--- config.mk ---
export PLATFORM = asap7
export DESIGN_NAME = matrix_row_loader_flat
export DESIGN_NICKNAME = d
export VERILOG_FILES = /design/src/rtl/matrix_row_loader_if.sv /design/src/rtl/matrix_row_loader.sv /design/src/flat_wrapper.sv
export SDC_FILE = /design/constraint.sdc
export NUM_CORES = 1
export LEC_CHECK = 0
export BUFFER_PORTS_ARGS = -buffer_cell BUFx2_ASAP7_75t_R
export CAP_MARGIN = 20
export CELL_PAD_IN_SITES_DETAIL_PLACEMENT = 0
export CELL_PAD_IN_SITES_GLOBAL_PLACEMENT = 1
export CORE_AREA = 2 2 34.1 34.3
export CORNER = BC
export DETAILED_ROUTE_END_ITERATION = 8
export DIE_AREA = 0 0 36.1 36.3
export HOLD_SLACK_MARGIN = 10.0
export PLACE_DENSITY_LB_ADDON = 0.05
export SETUP_SLACK_MARGIN = 10.0
export SYNTH_ARGS = -nofsm -noshare
export SYNTH_HDL_FRONTEND = slang
export SYNTH_SLANG_ARGS = --single-unit
--- constraint.sdc ---
# times in ps, capacitances in fF
create_clock -name clock -period 220 [get_ports clock]
set_input_delay 33 -clock clock [delete_from_list [all_inputs] [get_ports clock]]
set_output_delay 33 -clock clock [all_outputs]
set_load 1 [all_outputs]
--- src/rtl/matrix_row_loader_if.sv ---
// ============================================================================
//  Module      : matrix_row_loader_if
//  Description : Bundle of the row loader's handshake and row bus signals.
//                The master side issues start and streams elements. The
//                slave side (the loader) returns ready, the packed row and
//                the status pulses.
//  Ports       : start, in_valid, in_data   - master -> loader
//                in_ready, row_out, enable,
//                dendFlag, busy, done       - loader -> master
//  Revision    : 1.0 - initial release
// ============================================================================
`default_nettype none

interface matrix_row_loader_if #(
    parameter int DATA_SIZE = 16
) ();
    logic                 start;
    logic                 in_valid;
    logic [DATA_SIZE-1:0] in_data;
    logic                 in_ready;
    logic [1023:0]        row_out;
    logic                 enable;
    logic                 dendFlag;
    logic                 busy;
    logic                 done;

    modport master (
        output start, in_valid, in_data,
        input  in_ready, row_out, enable, dendFlag, busy, done
    );

    modport slave (
        input  start, in_valid, in_data,
        output in_ready, row_out, enable, dendFlag, busy, done
    );
endinterface

`default_nettype wire

--- src/rtl/matrix_row_loader.sv ---
// ============================================================================
//  Module      : matrix_row_loader
//  Description : Collects a row-major element stream into packed rows for
//                the matrix core. After COLUMN_SIZE accepted elements the
//                completed row is announced by a one-cycle enable pulse.
//                dendFlag accompanies the pulse for the last of ROW_SIZE
//                rows. done pulses one cycle later.
//  Ports       : clock   - rising-edge clock
//                reset   - synchronous, active-high reset
//                bus     - matrix_row_loader_if.slave: start/in_valid/in_data
//                          in, in_ready/row_out/enable/dendFlag/busy/done out
//  Config      : ROW_LOADER_REVERSE_EN - when defined, element k is packed
//                into slot COLUMN_SIZE-1-k, so the first element lands at
//                the top of the used field. Timing is unchanged.
//  Revision    : 1.0 - initial release
// ============================================================================
`default_nettype none

module matrix_row_loader #(
    parameter int DATA_SIZE   = 16,
    parameter int COLUMN_SIZE = 16,
    parameter int ROW_SIZE    = 16
) (
    input  wire logic             clock,
    input  wire logic             reset,
    matrix_row_loader_if.slave    bus
);

    localparam int c_FIELD_W = DATA_SIZE * COLUMN_SIZE;
    localparam int c_EW      = (COLUMN_SIZE > 1) ? $clog2(COLUMN_SIZE) : 1;
    localparam int c_RW      = (ROW_SIZE > 1) ? $clog2(ROW_SIZE) : 1;

    typedef enum logic [1:0] {
        IDLE   = 2'd0,
        FILL   = 2'd1,
        EMIT   = 2'd2,
        FINISH = 2'd3
    } state_t;

    state_t                 r_state;
    state_t                 w_next;
    logic [c_EW-1:0]        r_elem_cnt;
    logic [c_RW-1:0]        r_row_cnt;
    logic [c_FIELD_W-1:0]   r_field;

    logic                   w_xfer;
    logic                   w_last_elem;
    logic                   w_last_row;
    logic [c_EW-1:0]        w_slot;
    logic                   w_in_ready;
    logic                   w_enable;
    logic                   w_dend;
    logic                   w_busy;
    logic                   w_done;

    assign w_xfer      = (r_state == FILL) && bus.in_valid;
    assign w_last_elem = (r_elem_cnt == c_EW'(COLUMN_SIZE - 1));
    assign w_last_row  = (r_row_cnt == c_RW'(ROW_SIZE - 1));

`ifdef ROW_LOADER_REVERSE_EN
    assign w_slot = c_EW'(COLUMN_SIZE - 1) - r_elem_cnt;
`else
    assign w_slot = r_elem_cnt;
`endif

    // Next state and state-decoded outputs
    always_comb begin
        w_next     = r_state;
        w_in_ready = 1'b0;
        w_enable   = 1'b0;
        w_dend     = 1'b0;
        w_busy     = 1'b0;
        w_done     = 1'b0;
        case (r_state)
            IDLE: begin
                if (bus.start) begin
                    w_next = FILL;
                end
            end
            FILL: begin
                w_in_ready = 1'b1;
                w_busy     = 1'b1;
                if (w_xfer && w_last_elem) begin
                    w_next = EMIT;
                end
            end
            EMIT: begin
                w_enable = 1'b1;
                w_busy   = 1'b1;
                // The row counter still holds the index of the row being
                // emitted; it advances at the end of this cycle.
                w_dend   = w_last_row;
                w_next   = w_last_row ? FINISH : FILL;
            end
            FINISH: begin
                w_done = 1'b1;
                w_busy = 1'b1;
                w_next = IDLE;
            end
            default: begin
                w_next = IDLE;
            end
        endcase
    end

    always_ff @(posedge clock) begin
        if (reset) begin
            r_state    <= IDLE;
            r_elem_cnt <= '0;
            r_row_cnt  <= '0;
            r_field    <= '0;
        end else begin
            r_state <= w_next;
            case (r_state)
                IDLE: begin
                    if (bus.start) begin
                        r_elem_cnt <= '0;
                        r_row_cnt  <= '0;
                    end
                end
                FILL: begin
                    if (w_xfer) begin
                        // Only the addressed slot changes; the rest of the
                        // previous row stays visible until overwritten.
                        for (int c = 0; c < COLUMN_SIZE; c++) begin
                            if (w_slot == c_EW'(c)) begin
                                r_field[c*DATA_SIZE +: DATA_SIZE] <= bus.in_data;
                            end
                        end
                        r_elem_cnt <= w_last_elem ? '0 : r_elem_cnt + 1'b1;
                    end
                end
                EMIT: begin
                    r_row_cnt <= r_row_cnt + 1'b1;
                end
                default: begin
                end
            endcase
        end
    end

    // Bits above the used field are tied to zero.
    generate
        if (c_FIELD_W < 1024) begin : g_pad
            assign bus.row_out = {{(1024 - c_FIELD_W){1'b0}}, r_field};
        end else begin : g_full
            assign bus.row_out = r_field[1023:0];
        end
    endgenerate

    assign bus.in_ready = w_in_ready;
    assign bus.enable   = w_enable;
    assign bus.dendFlag = w_dend;
    assign bus.busy     = w_busy;
    assign bus.done     = w_done;

endmodule

`default_nettype wire

--- src/flat_wrapper.sv ---
// flat-port wrapper written by rule: the top's interface ports become plain ports
module matrix_row_loader_flat 
#(
    parameter int DATA_SIZE   = 16,
    parameter int COLUMN_SIZE = 16,
    parameter int ROW_SIZE    = 16
)
  (clock, reset, bus_start, bus_in_valid, bus_in_data, bus_in_ready, bus_row_out, bus_enable, bus_dendFlag, bus_busy, bus_done);
  matrix_row_loader_if #(.DATA_SIZE(DATA_SIZE)) bus_i ();
  input  wire logic clock;
  input  wire logic reset;
  input wire logic [$bits(bus_i.start)-1:0] bus_start;
  input wire logic [$bits(bus_i.in_valid)-1:0] bus_in_valid;
  input wire logic [$bits(bus_i.in_data)-1:0] bus_in_data;
  output wire logic [$bits(bus_i.in_ready)-1:0] bus_in_ready;
  output wire logic [$bits(bus_i.row_out)-1:0] bus_row_out;
  output wire logic [$bits(bus_i.enable)-1:0] bus_enable;
  output wire logic [$bits(bus_i.dendFlag)-1:0] bus_dendFlag;
  output wire logic [$bits(bus_i.busy)-1:0] bus_busy;
  output wire logic [$bits(bus_i.done)-1:0] bus_done;
  assign bus_i.start = bus_start;
  assign bus_i.in_valid = bus_in_valid;
  assign bus_i.in_data = bus_in_data;
  assign bus_in_ready = bus_i.in_ready;
  assign bus_row_out = bus_i.row_out;
  assign bus_enable = bus_i.enable;
  assign bus_dendFlag = bus_i.dendFlag;
  assign bus_busy = bus_i.busy;
  assign bus_done = bus_i.done;
  matrix_row_loader #(.DATA_SIZE(DATA_SIZE), .COLUMN_SIZE(COLUMN_SIZE), .ROW_SIZE(ROW_SIZE)) u_core (.clock(clock), .reset(reset), .bus(bus_i));
endmodule
==> impl_metrics.ini, run 1 <==
[placement]
dp_hpwl_um = 6540
place_inst = 2516
portBuffers = 280
gp_congestion = 0.550

[timing]
grt_setup_unrepaired = true
setup-tns-final_ps = -5.24
final-max-slew-violation-count = 0
fin_worst_skew_ps = 7.39
max_slew_margin_pct = 69.5
holdWs_ps = 11.7
finalSetupViolCount = 1
timing.final.hold_violations = 0
fin_crit_ps = 225
tightest_slew_ps = 97.7
period_share_pct = 102
max_freq_mhz = 4440
setup_ws_ps = -5.24

[floorplanning]
dieArea_um2 = 1310
die_h_um = 36.3
chipWidth_um = 36.1
core_area_um2 = 1030
pin_count = 1049
initial_utilization_pct = 21.0
core.rowCount = 119

[setup_path]
timing.rr.start = u_core.r_state[0]
crit_path_end_kind = output pin
r2r_end = u_core.r_field[23]
arrival_ps = 192
crit_fanout = 5
crit_start = u_core.r_state[1]
rrSetupSlack_ps = 10
crit_path_end = bus_dendFlag
worstPathRequired_ps = 187
critPathLaunchType = register
critPathKind = reg2out
r2r.worst_path.cells = 8

[logic_synthesis]
syn_area_um2 = 216
yosys.area_share.adder_pct = 0
ys_types = 32
synth-xor-area-share_pct = 0
synth-seq-area-share_pct = 35.9
yosysWarnings = 1
synth_seq_cells = 266
syn_avg_cell_area_um2 = 0.108
synth_comb_area_leader = buffers and inverters
yosys.area_share.simple_pct = 7.20
netlist_instances = 2006
synth_compound_area_share_pct = 20.7

[drt]
wire_per_inst_um = 3.45
drcViolationCount = 0
wl_um = 8930
drtIter0Drc = 244
avgViaCountPerCell = 6.03
postRouteAntennaNets = 0
first_pass_iters = 4
routed-via-count = 15600

[flow_run]
cap_violations = 0

[clock_network]
cts_tree = built
clk_latency_ps = 71
numCtsBuffers = 18
h-tree-depth = 1
cts_buffer_depth = 3
clkSlewWorstSetupHoldPaths_ps = 14
numClockSinks = 266
cts-root-buf = BUFx8

[power_and_ir_drop]
static-leakage-power_nw = 141
p_per_area_nw_per_um2 = 16300
peakVddDrop_v = 0.00568

[run_status]
status = finished with violations
violations = negative setup slack

[grt]
grt_max_degree = 69
overflow = 0
grt_pass1_vias = 13800
grt_usage_pct = 7.44
grt_pass1_wl_um = 11500

[final_layout]
drive_gt1_share_pct = 30.4
n_antenna_cell = 0
post-route-util_pct = 22.4
n_fill_cell = 4749
stdcell_count = 2588
finalNetCount = 2300
syn_to_final_growth_pct = 6.78

[min_path]
hold_class = in2reg
-- routing by layer --
layer  up-vias  routed length [um]  global-route usage, %
M6           0                   0                      0
M7           -                   0                      0
M3        1499                3660                   13.4
M1        5430                   -                      -
M2        8101                3500                   16.3
M4         585                1150                   4.75
M5           0                 615                   2.26
-- cell type report --
type                       instances  area (um^2)  share of cell area (%)
tie                              768         33.6                    14.6
timing repair buffer             370         30.4                    13.2
clock inverter                     4        0.627                   0.272
inverter                         270         12.0                    5.20
sequential                       266         77.6                    33.7
multi-input combinational        586         61.2                    26.6
tap                              298         8.69                    3.77
clock buffer                      26         6.33                    2.75
-- cell usage after synthesis --
| cell type | number | area (um^2) |
|---|---|---|
| INVx2 | 2 | 0.117 |
| TIELOx1 | 1 | 0.0437 |
| NAND2x1 | 75 | 6.56 |
| OR4x1 | 2 | 0.204 |
| BUFx12f | 1 | 0.262 |
| NOR2x1 | 4 | 0.350 |
| AOI21x1 | 5 | 0.583 |
| INVx3 | 1 | 0.0729 |
| INVx1 | 266 | 11.6 |
| AND2x2 | 4 | 0.350 |
| NOR2x2 | 3 | 0.437 |
| AO21x1 | 147 | 12.9 |
| NAND2x2 | 3 | 0.437 |
| DFFHQNx1 | 266 | 77.6 |
| BUFx4f | 4 | 0.467 |
| BUFx3 | 24 | 2.10 |
| AND3x1 | 4 | 0.350 |
| OR3x1 | 54 | 4.72 |
| AND5x2 | 3 | 0.875 |
| OR5x1 | 5 | 0.583 |
| AO33x2 | 1 | 0.146 |
| AND4x1 | 2 | 0.204 |
| OA21x2 | 5 | 0.510 |
| AOI211x1 | 1 | 0.175 |
| BUFx6f | 10 | 1.46 |
| INVx5 | 1 | 0.102 |
| OAI21x1 | 2 | 0.233 |
| BUFx2 | 847 | 61.7 |
| OA211x2 | 257 | 30.0 |
| AND2x4 | 2 | 0.292 |
| AO32x1 | 2 | 0.233 |
| OR2x2 | 2 | 0.175 |
-- cells in the final DEF (no fill, tap or decap), types with 5 or more instances in the layout --
cell type    n
AO21x1     147
AOI21x1      5
BUFx16f     15
BUFx2      291
BUFx3       49
BUFx4f       5
BUFx6f      28
DFFHQNx1   264
INVx1      265
NAND2x1     68
NAND2x2     11
OA211x2    257
OA21x2       5
OR3x1       54
TIELOx1    768
-- worst min-delay path by stage --
stage | start | end | slack [ps] | cells past startpoint
2_1_floorplan | bus_start | u_core.r_state[0] | 40 | 2
3_3_place_gp | u_core.r_row_cnt[2] | u_core.r_row_cnt[2] | 50 | 2
3_5_place_dp | u_core.r_row_cnt[2] | u_core.r_row_cnt[2] | 50 | 2
4_1_cts | bus_in_data[1] | u_core.r_field[65] | 10 | 2
5_1_grt | bus_in_data[1] | u_core.r_field[65] | 10 | 2
6_report | bus_in_data[1] | u_core.r_field[65] | 12 | 2
-- repair_timing --
action / CTS / global route
resized for setup: 19 / 41
setup buffers: 9 / 13
cloned: 0 / 10
endpoints found under the setup margin: 69 / 166
pin swaps: 3 / 14
hold endpoints to repair: 11 / 0
hold buffers: 10 / 0
-- registers in the layout (all words and copies together) (netlist names) --
name and count:
u_core.r_elem_cnt 4, u_core.r_field 256, u_core.r_row_cnt 4, u_core.r_state 2
-- report_power, final --
group	internal (mW)	leakage, nW	switching [mW]
Clock	0.809	6.54	0.750
Combinational	0.0724	90.8	0.287
Sequential	1.84	44.0	0.00815
-- logic make-up after synthesis --
| family | after synthesis |
|---|---|
| other cells | 1 |
| buf+inv | 1156 |
| simple gates | 163 |
| flops | 266 |
| compound gates | 420 |
-- worst max-delay path, stage by stage (launching register included) --
cell	delay (ps)
DFFHQNx2	45
BUFx3	20
OR4x1	33
INVx1	9
BUFx3	13
-- stage by stage --
| step | setup WS (ps) | cell area (um^2) | total power, mW |
|---|---|---|---|
| 6_report | -5.24 | 230 | 3.77 |
| 5_1_grt | -16.1 | 230 | 3.89 |
| 4_1_cts | -18.0 | 227 | 3.77 |
| 3_5_place_dp | -0.108 | 218 | 2.22 |
| 3_3_place_gp | 1.05 | 218 | 2.22 |
| 2_1_floorplan | 29.7 | 249 | 2.43 |
Power figures use the tool's default switching activity.
==> run 2, diff against run 1 <==
Settings changed: BUFFER_PORTS_ARGS -buffer_cell BUFx2_ASAP7_75t_R to -buffer_cell BUFx4_ASAP7_75t_R, CORE_AREA 2 2 34.1 34.3 to 2 2 34.2 34.4, DIE_AREA 0 0 36.1 36.3 to 0 0 36.2 36.4.
==> impl_metrics.ini, run 2 (same netlist as run 1, synthesis figures left out) <==
[final_layout]
max_flop_register = u_core.r_field
mostFrequentLayoutCells = 768 x TIELOx1, 275 x BUFx4, 266 x DFFHQNx1, 265 x INVx1, 257 x OA211x2
final_common_cell = TIELOx1
finalNetCount = 2343
largest_register_ff_count = 256
drive_gt1_share_pct = 32.0
stdcell_count = 2632
syn_to_final_growth_pct = 13.8
reg_top3 = u_core.r_field (256), u_core.r_elem_cnt (4), u_core.r_row_cnt (4)
final_area_um2 = 246
n_antenna_cell = 0

[timing]
fin_crit_ps = 223
finalSetupViolCount = 1
tightest_slew_ps = 108
setup_ws_ps = -3.01
fin_worst_skew_ps = 8.97
max_freq_mhz = 4480
timing.final.hold_violations = 0
max_slew_margin_pct = 66.3
final-max-slew-violation-count = 0
setup-tns-final_ps = -3.01
period_share_pct = 101
grt_setup_unrepaired = true

[power_and_ir_drop]
static-leakage-power_nw = 163
peakVddDrop_v = 0.00649
p_per_area_nw_per_um2 = 16000

[drt]
routed-via-count = 15800
wl_um = 9120
drcViolationCount = 0
postRouteAntennaNets = 0
avgViaCountPerCell = 6.00
first_pass_iters = 4
drtIter0Drc = 293
wire_per_inst_um = 3.46

[grt]
grt_pass1_vias = 13900
grt_usage_pct = 7.50
grt_pass1_wl_um = 11600
grt_max_degree = 48
overflow = 0

[setup_path]
critPathLaunchType = register
path_cells = OR3x1 -> OR4x1 -> INVx1 -> BUFx4f
arrival_ps = 190
crit_path_end_kind = output pin
worstPathRequired_ps = 187
crit_buf_inv = 2
critPathKind = reg2out
cp_slowest_cell = DFFHQNx1
crit_fanout = 2
cp_top_family = simple AND/OR/NAND/NOR gates
slowest_delay_ps = 41

[run_status]
violations = negative setup slack
status = finished with violations

[clock_network]
numClockSinks = 266
cts-root-buf = BUFx8
cts_tree = built
clkSlewWorstSetupHoldPaths_ps = 14
h-tree-depth = 1
cts_buffer_depth = 3
numCtsBuffers = 18
clk_latency_ps = 72

[floorplanning]
die_h_um = 36.4
core.rowCount = 119
chipWidth_um = 36.2
initial_utilization_pct = 20.9
pin_count = 1049
dieArea_um2 = 1320
core_area_um2 = 1030

[placement]
place_inst = 2521
dpl_cell_area_um2 = 227
portBuffers = 280
gp_congestion = 0.552
place_ws_ps = 7.23
dp_hpwl_um = 6640

[flow_run]
cap_violations = 0

[min_path]
hold_class = in2reg
[run 2: cell types whose count changed in the layout (fill, tap and decap cells not counted), sizes merged]
cell     delta
BUF        +47
INV         -2
CKINVDC     -1
NAND2       +1
AND5        -1
[run 2: power breakdown]
part | switching, mW | leakage [nW] | internal (mW)
Combinational | 0.292 | 112 | 0.0912
Clock | 0.734 | 7.58 | 0.967
Sequential | 0.00744 | 43.9 | 1.84
[run 2: path summary, 6_finish.rpt]
kind	startpoint	to	slack (ps)	depth (start not counted)
max reg2reg	u_core.r_state[0]	u_core.r_field[236]	4	7
min reg2reg	u_core.r_row_cnt[2]	u_core.r_row_cnt[2]	50	2
min	bus_in_data[13]	u_core.r_field[189]	17	3
max	u_core.r_row_cnt[0]	bus_dendFlag	-3	4
[run 2: timing repair]
item / CTS / global route
setup buffers: 22 / 15
endpoints found under the setup margin: 60 / 187
pin swaps: 24 / 84
endpoints found under the hold margin: 92 / 0
gates resized for setup: 46 / 71
hold buffers: 24 / 0
gates cloned: 0 / 19
[run 2: per-layer routing]
metal / vias to the layer above / part of all wire [%] / routed length, um / GRT usage (%)
M1: 5514 / - / - / -
M2: 8190 / 39 / 3550 / 16.3
M3: 1508 / 41 / 3740 / 13.6
M4: 579 / 13 / 1170 / 4.82
M5: 6 / 7.2 / 653 / 2.33
M6: 0 / 0 / 0 / 0
M7: - / 0 / 0 / 0
[run 2: tightest hold or removal path: cells and delay by family]
family                 cells  cell delay (ps)
AO/OA/AOI/OAI              1               27
buffers and inverters      2               37
[run 2: final cells by class]
class | count | area [um^2]
tie cells | 768 | 33.6
clock inverters | 1 | 0.117
fillers | 4772 | 787
clock buffers | 30 | 7.64
multi-input cells | 586 | 61.5
inverters | 270 | 12.0
repair buffers | 413 | 44.5
well taps | 298 | 8.69
flip-flops and latches | 266 | 77.6
[run 2: per-stage QoR]
| stage | util, % | hold WS [ps] | power (mW) |
|---|---|---|---|
| after CTS | 23.2 | 11.9 | 3.94 |
| after global routing | 23.8 | 14.6 | 4.06 |
| after detailed placement | 22.0 | 50.1 | 2.24 |
| after floorplan | - | 39.6 | 2.43 |
| final | 23.8 | 17.0 | 3.93 |
| after global placement | 22.0 | 49.9 | 2.24 |
==> run 3, diff against run 2 <==
Settings changed: ABC_AREA set to 1, CORE_AREA 2 2 34.2 34.4 to 2 2 33.8 34, DIE_AREA 0 0 36.2 36.4 to 0 0 35.8 36.
==> impl_metrics.ini, run 3 <==
[setup_path]
crit_fanout = 3
crit_path_end_kind = output pin
path_cells = BUFx3 -> NAND2x2 -> OR4x1 -> INVx1 -> BUFx4f
slowest_delay_ps = 40
cp_top_family = buffers and inverters
crit_buf_inv = 3
critPathKind = reg2out
crit_cells = 5
critPathLaunchType = register
cp_slowest_cell = DFFHQNx1
arrival_ps = 182
r2r.worst_path.cells = 6
worstPathRequired_ps = 187

[logic_synthesis]
synth_area_leaders = DFFHQNx1 29%, BUFx2 24%, NAND3x1 15%, AOI21x1 12%, OAI21x1 11%
syn_avg_cell_area_um2 = 0.116
netlist_instances = 2313
synth_seq_cells = 266
ys_top_cells_by_count = 876 x BUFx2, 271 x INVx1, 266 x DFFHQNx1
yosysWarnings = 1
synth.top_cell.area_share_pct = 29.0
synth_most_common_cell = BUFx2
ys_async_sr_fraction_pct = 0
syn_area_um2 = 267
ys_types = 27
synth_top_cell_by_area = DFFHQNx1
ys.flop_type = DFFHQNx1
synth-seq-area-share_pct = 29.0

[power_and_ir_drop]
power.internal_mw = 2.79
combPwrFrac_pct = 12.7
peakVddDrop_v = 0.00621
static-leakage-power_nw = 178
power_mw = 3.94
p_per_area_nw_per_um2 = 13500
swShare_pct = 29.0
p_switching_mw = 1.14
clkPwrFrac_pct = 40.7
seqPwrFrac_pct = 46.7

[placement]
dpl_cell_area_um2 = 279
portBuffers = 280
gp_congestion = 0.549
place_inst = 2818
dp_hpwl_um = 7280

[final_layout]
syn_to_final_growth_pct = 9.09
multi_input_area_um2 = 108
final_common_cell = TIELOx1
drive_gt1_share_pct = 19.4
n_fill_cell = 4831
mostFrequentLayoutCells = 768 x TIELOx1, 275 x BUFx4, 267 x INVx1, 265 x AOI21x1, 263 x DFFHQNx1
largest_register_ff_count = 256
final_area_um2 = 292
post-route-util_pct = 29.1
register_area_um2 = 77.6
finalNetCount = 2612
stdcell_count = 2895
max_flop_register = u_core.r_field
reg_top3 = u_core.r_field (256), u_core.r_elem_cnt (4), u_core.r_row_cnt (4)
n_antenna_cell = 0

[grt]
grt_usage_pct = 8.49
grt_max_degree = 31
grt_pass1_wl_um = 13000
overflow = 0
grt_pass1_vias = 16100

[clock_network]
clkSlewWorstSetupHoldPaths_ps = 13
numClockSinks = 266
cts_buffer_depth = 3
numCtsBuffers = 18
cts_tree = built
clk_latency_ps = 66
cts-root-buf = BUFx8
h-tree-depth = 1

[drt]
avgViaCountPerCell = 6.18
first_pass_iters = 4
postRouteAntennaNets = 0
routed-via-count = 17900
drtIter0Drc = 170
drcViolationCount = 0
wire_per_inst_um = 3.35
wl_um = 9690

[run_status]
status = completed

[floorplanning]
initial_utilization_pct = 26.7
die_h_um = 36
core_area_um2 = 1000
pin_count = 1049
dieArea_um2 = 1290
core.rowCount = 117
chipWidth_um = 35.8

[timing]
finalSetupViolCount = 0
max_slew_margin_pct = 65.6
fin_crit_ps = 215
period_share_pct = 97.8
final-max-slew-violation-count = 0
max_freq_mhz = 4650
holdWs_ps = 14.6
tightest_slew_ps = 110
grt_setup_unrepaired = true
timing.final.hold_violations = 0
fin_worst_skew_ps = 5.06

[flow_run]
cap_violations = 0

[min_path]
hold_class = in2reg
hold_depth = 3
[run 3: changes by cell type in the layout (fill, tap and decap cells not counted), moves of 27 or more]
| cell | change |
|---|---|
| OAI21x1 | +241 |
| NAND2x1 | -27 |
| AO21x1 | -145 |
| OA211x2 | -256 |
| AOI21x1 | +260 |
| OR3x1 | -54 |
| NAND3x1 | +240 |
| BUFx3 | +33 |
[run 3: area by class of cell]
class / instances / area share [%]
multi-input cells: 835 / 37.0
flip-flops and latches: 266 / 26.6
repair buffers: 423 / 15.2
tie cells: 768 / 11.5
inverters: 280 / 4.31
well taps: 293 / 2.93
clock buffers: 28 / 2.37
clock inverters: 2 / 0.0600
[run 3: path summary, 6_finish.rpt]
path,start,endpoint,slack [ps]
setup reg to reg,u_core.r_elem_cnt[0],u_core.r_field[101],17
setup / recovery,u_core.r_state[0],bus_dendFlag,5
hold reg to reg,u_core.r_field[77],u_core.r_field[77],43
hold / removal,bus_in_data[6],u_core.r_field[198],15
[run 3: repair_timing]
item                                    CTS  global route
endpoints found under the setup margin  107           176
hold buffers                             13             0
pin swaps                                 9             6
cloned                                    0             0
hold endpoints to repair                 34             0
resized for setup                        12            23
setup buffers                            20            15
[run 3: cell families (layout without fill, tap and decap cells)]
kind of cell | count (synthesis) | count (layout) | share of synthesized area (%)
AOI/OAI and AO/OA | 516 | 516 | 22.5
DFF | 266 | 266 | 29.0
other | 1 | 768 | 0.0164
buffers and inverters | 1211 | 733 | 31.0
and+or+nand+nor | 319 | 319 | 17.5
[run 3: metal layers]
layer  wire [um]  GRT usage, %  vias to the layer above
M7             0             0                        -
M6             0             0                        0
M5           730          3.20                        0
M4          1130          4.39                      653
M3          4130          15.7                     1488
M2          3710          18.5                     9465
M1             -             -                     6288
[run 3: worst register-to-register path: cells and delay by family, from the launching register on]
family | cells | stage delay [ps]
buf+inv | 3 | 65
simple gates | 1 | 19
compound gates | 2 | 50
flops | 1 | 55
[run 3: stage by stage]
step / setup slack, ps / setup TNS, ps
after floorplan: 23.9 / 0
after global placement: 6.42 / 0
after detailed placement: 5.26 / 0
after CTS: -0.338 / -0.338
after global routing: -6.01 / -6.11
final: 4.87 / 0
[run 3: power by group through the flow]
| stage | Sequential (mW) | Combinational [mW] | Clock (mW) |
|---|---|---|---|
| floorplan | 1.90 | 0.650 | 0 |
| global placement | 1.90 | 0.449 | 0 |
| detailed placement | 1.90 | 0.449 | 0 |
| CTS | 1.84 | 0.467 | 1.64 |
| global route | 1.83 | 0.538 | 1.70 |
| finish | 1.84 | 0.498 | 1.60 |
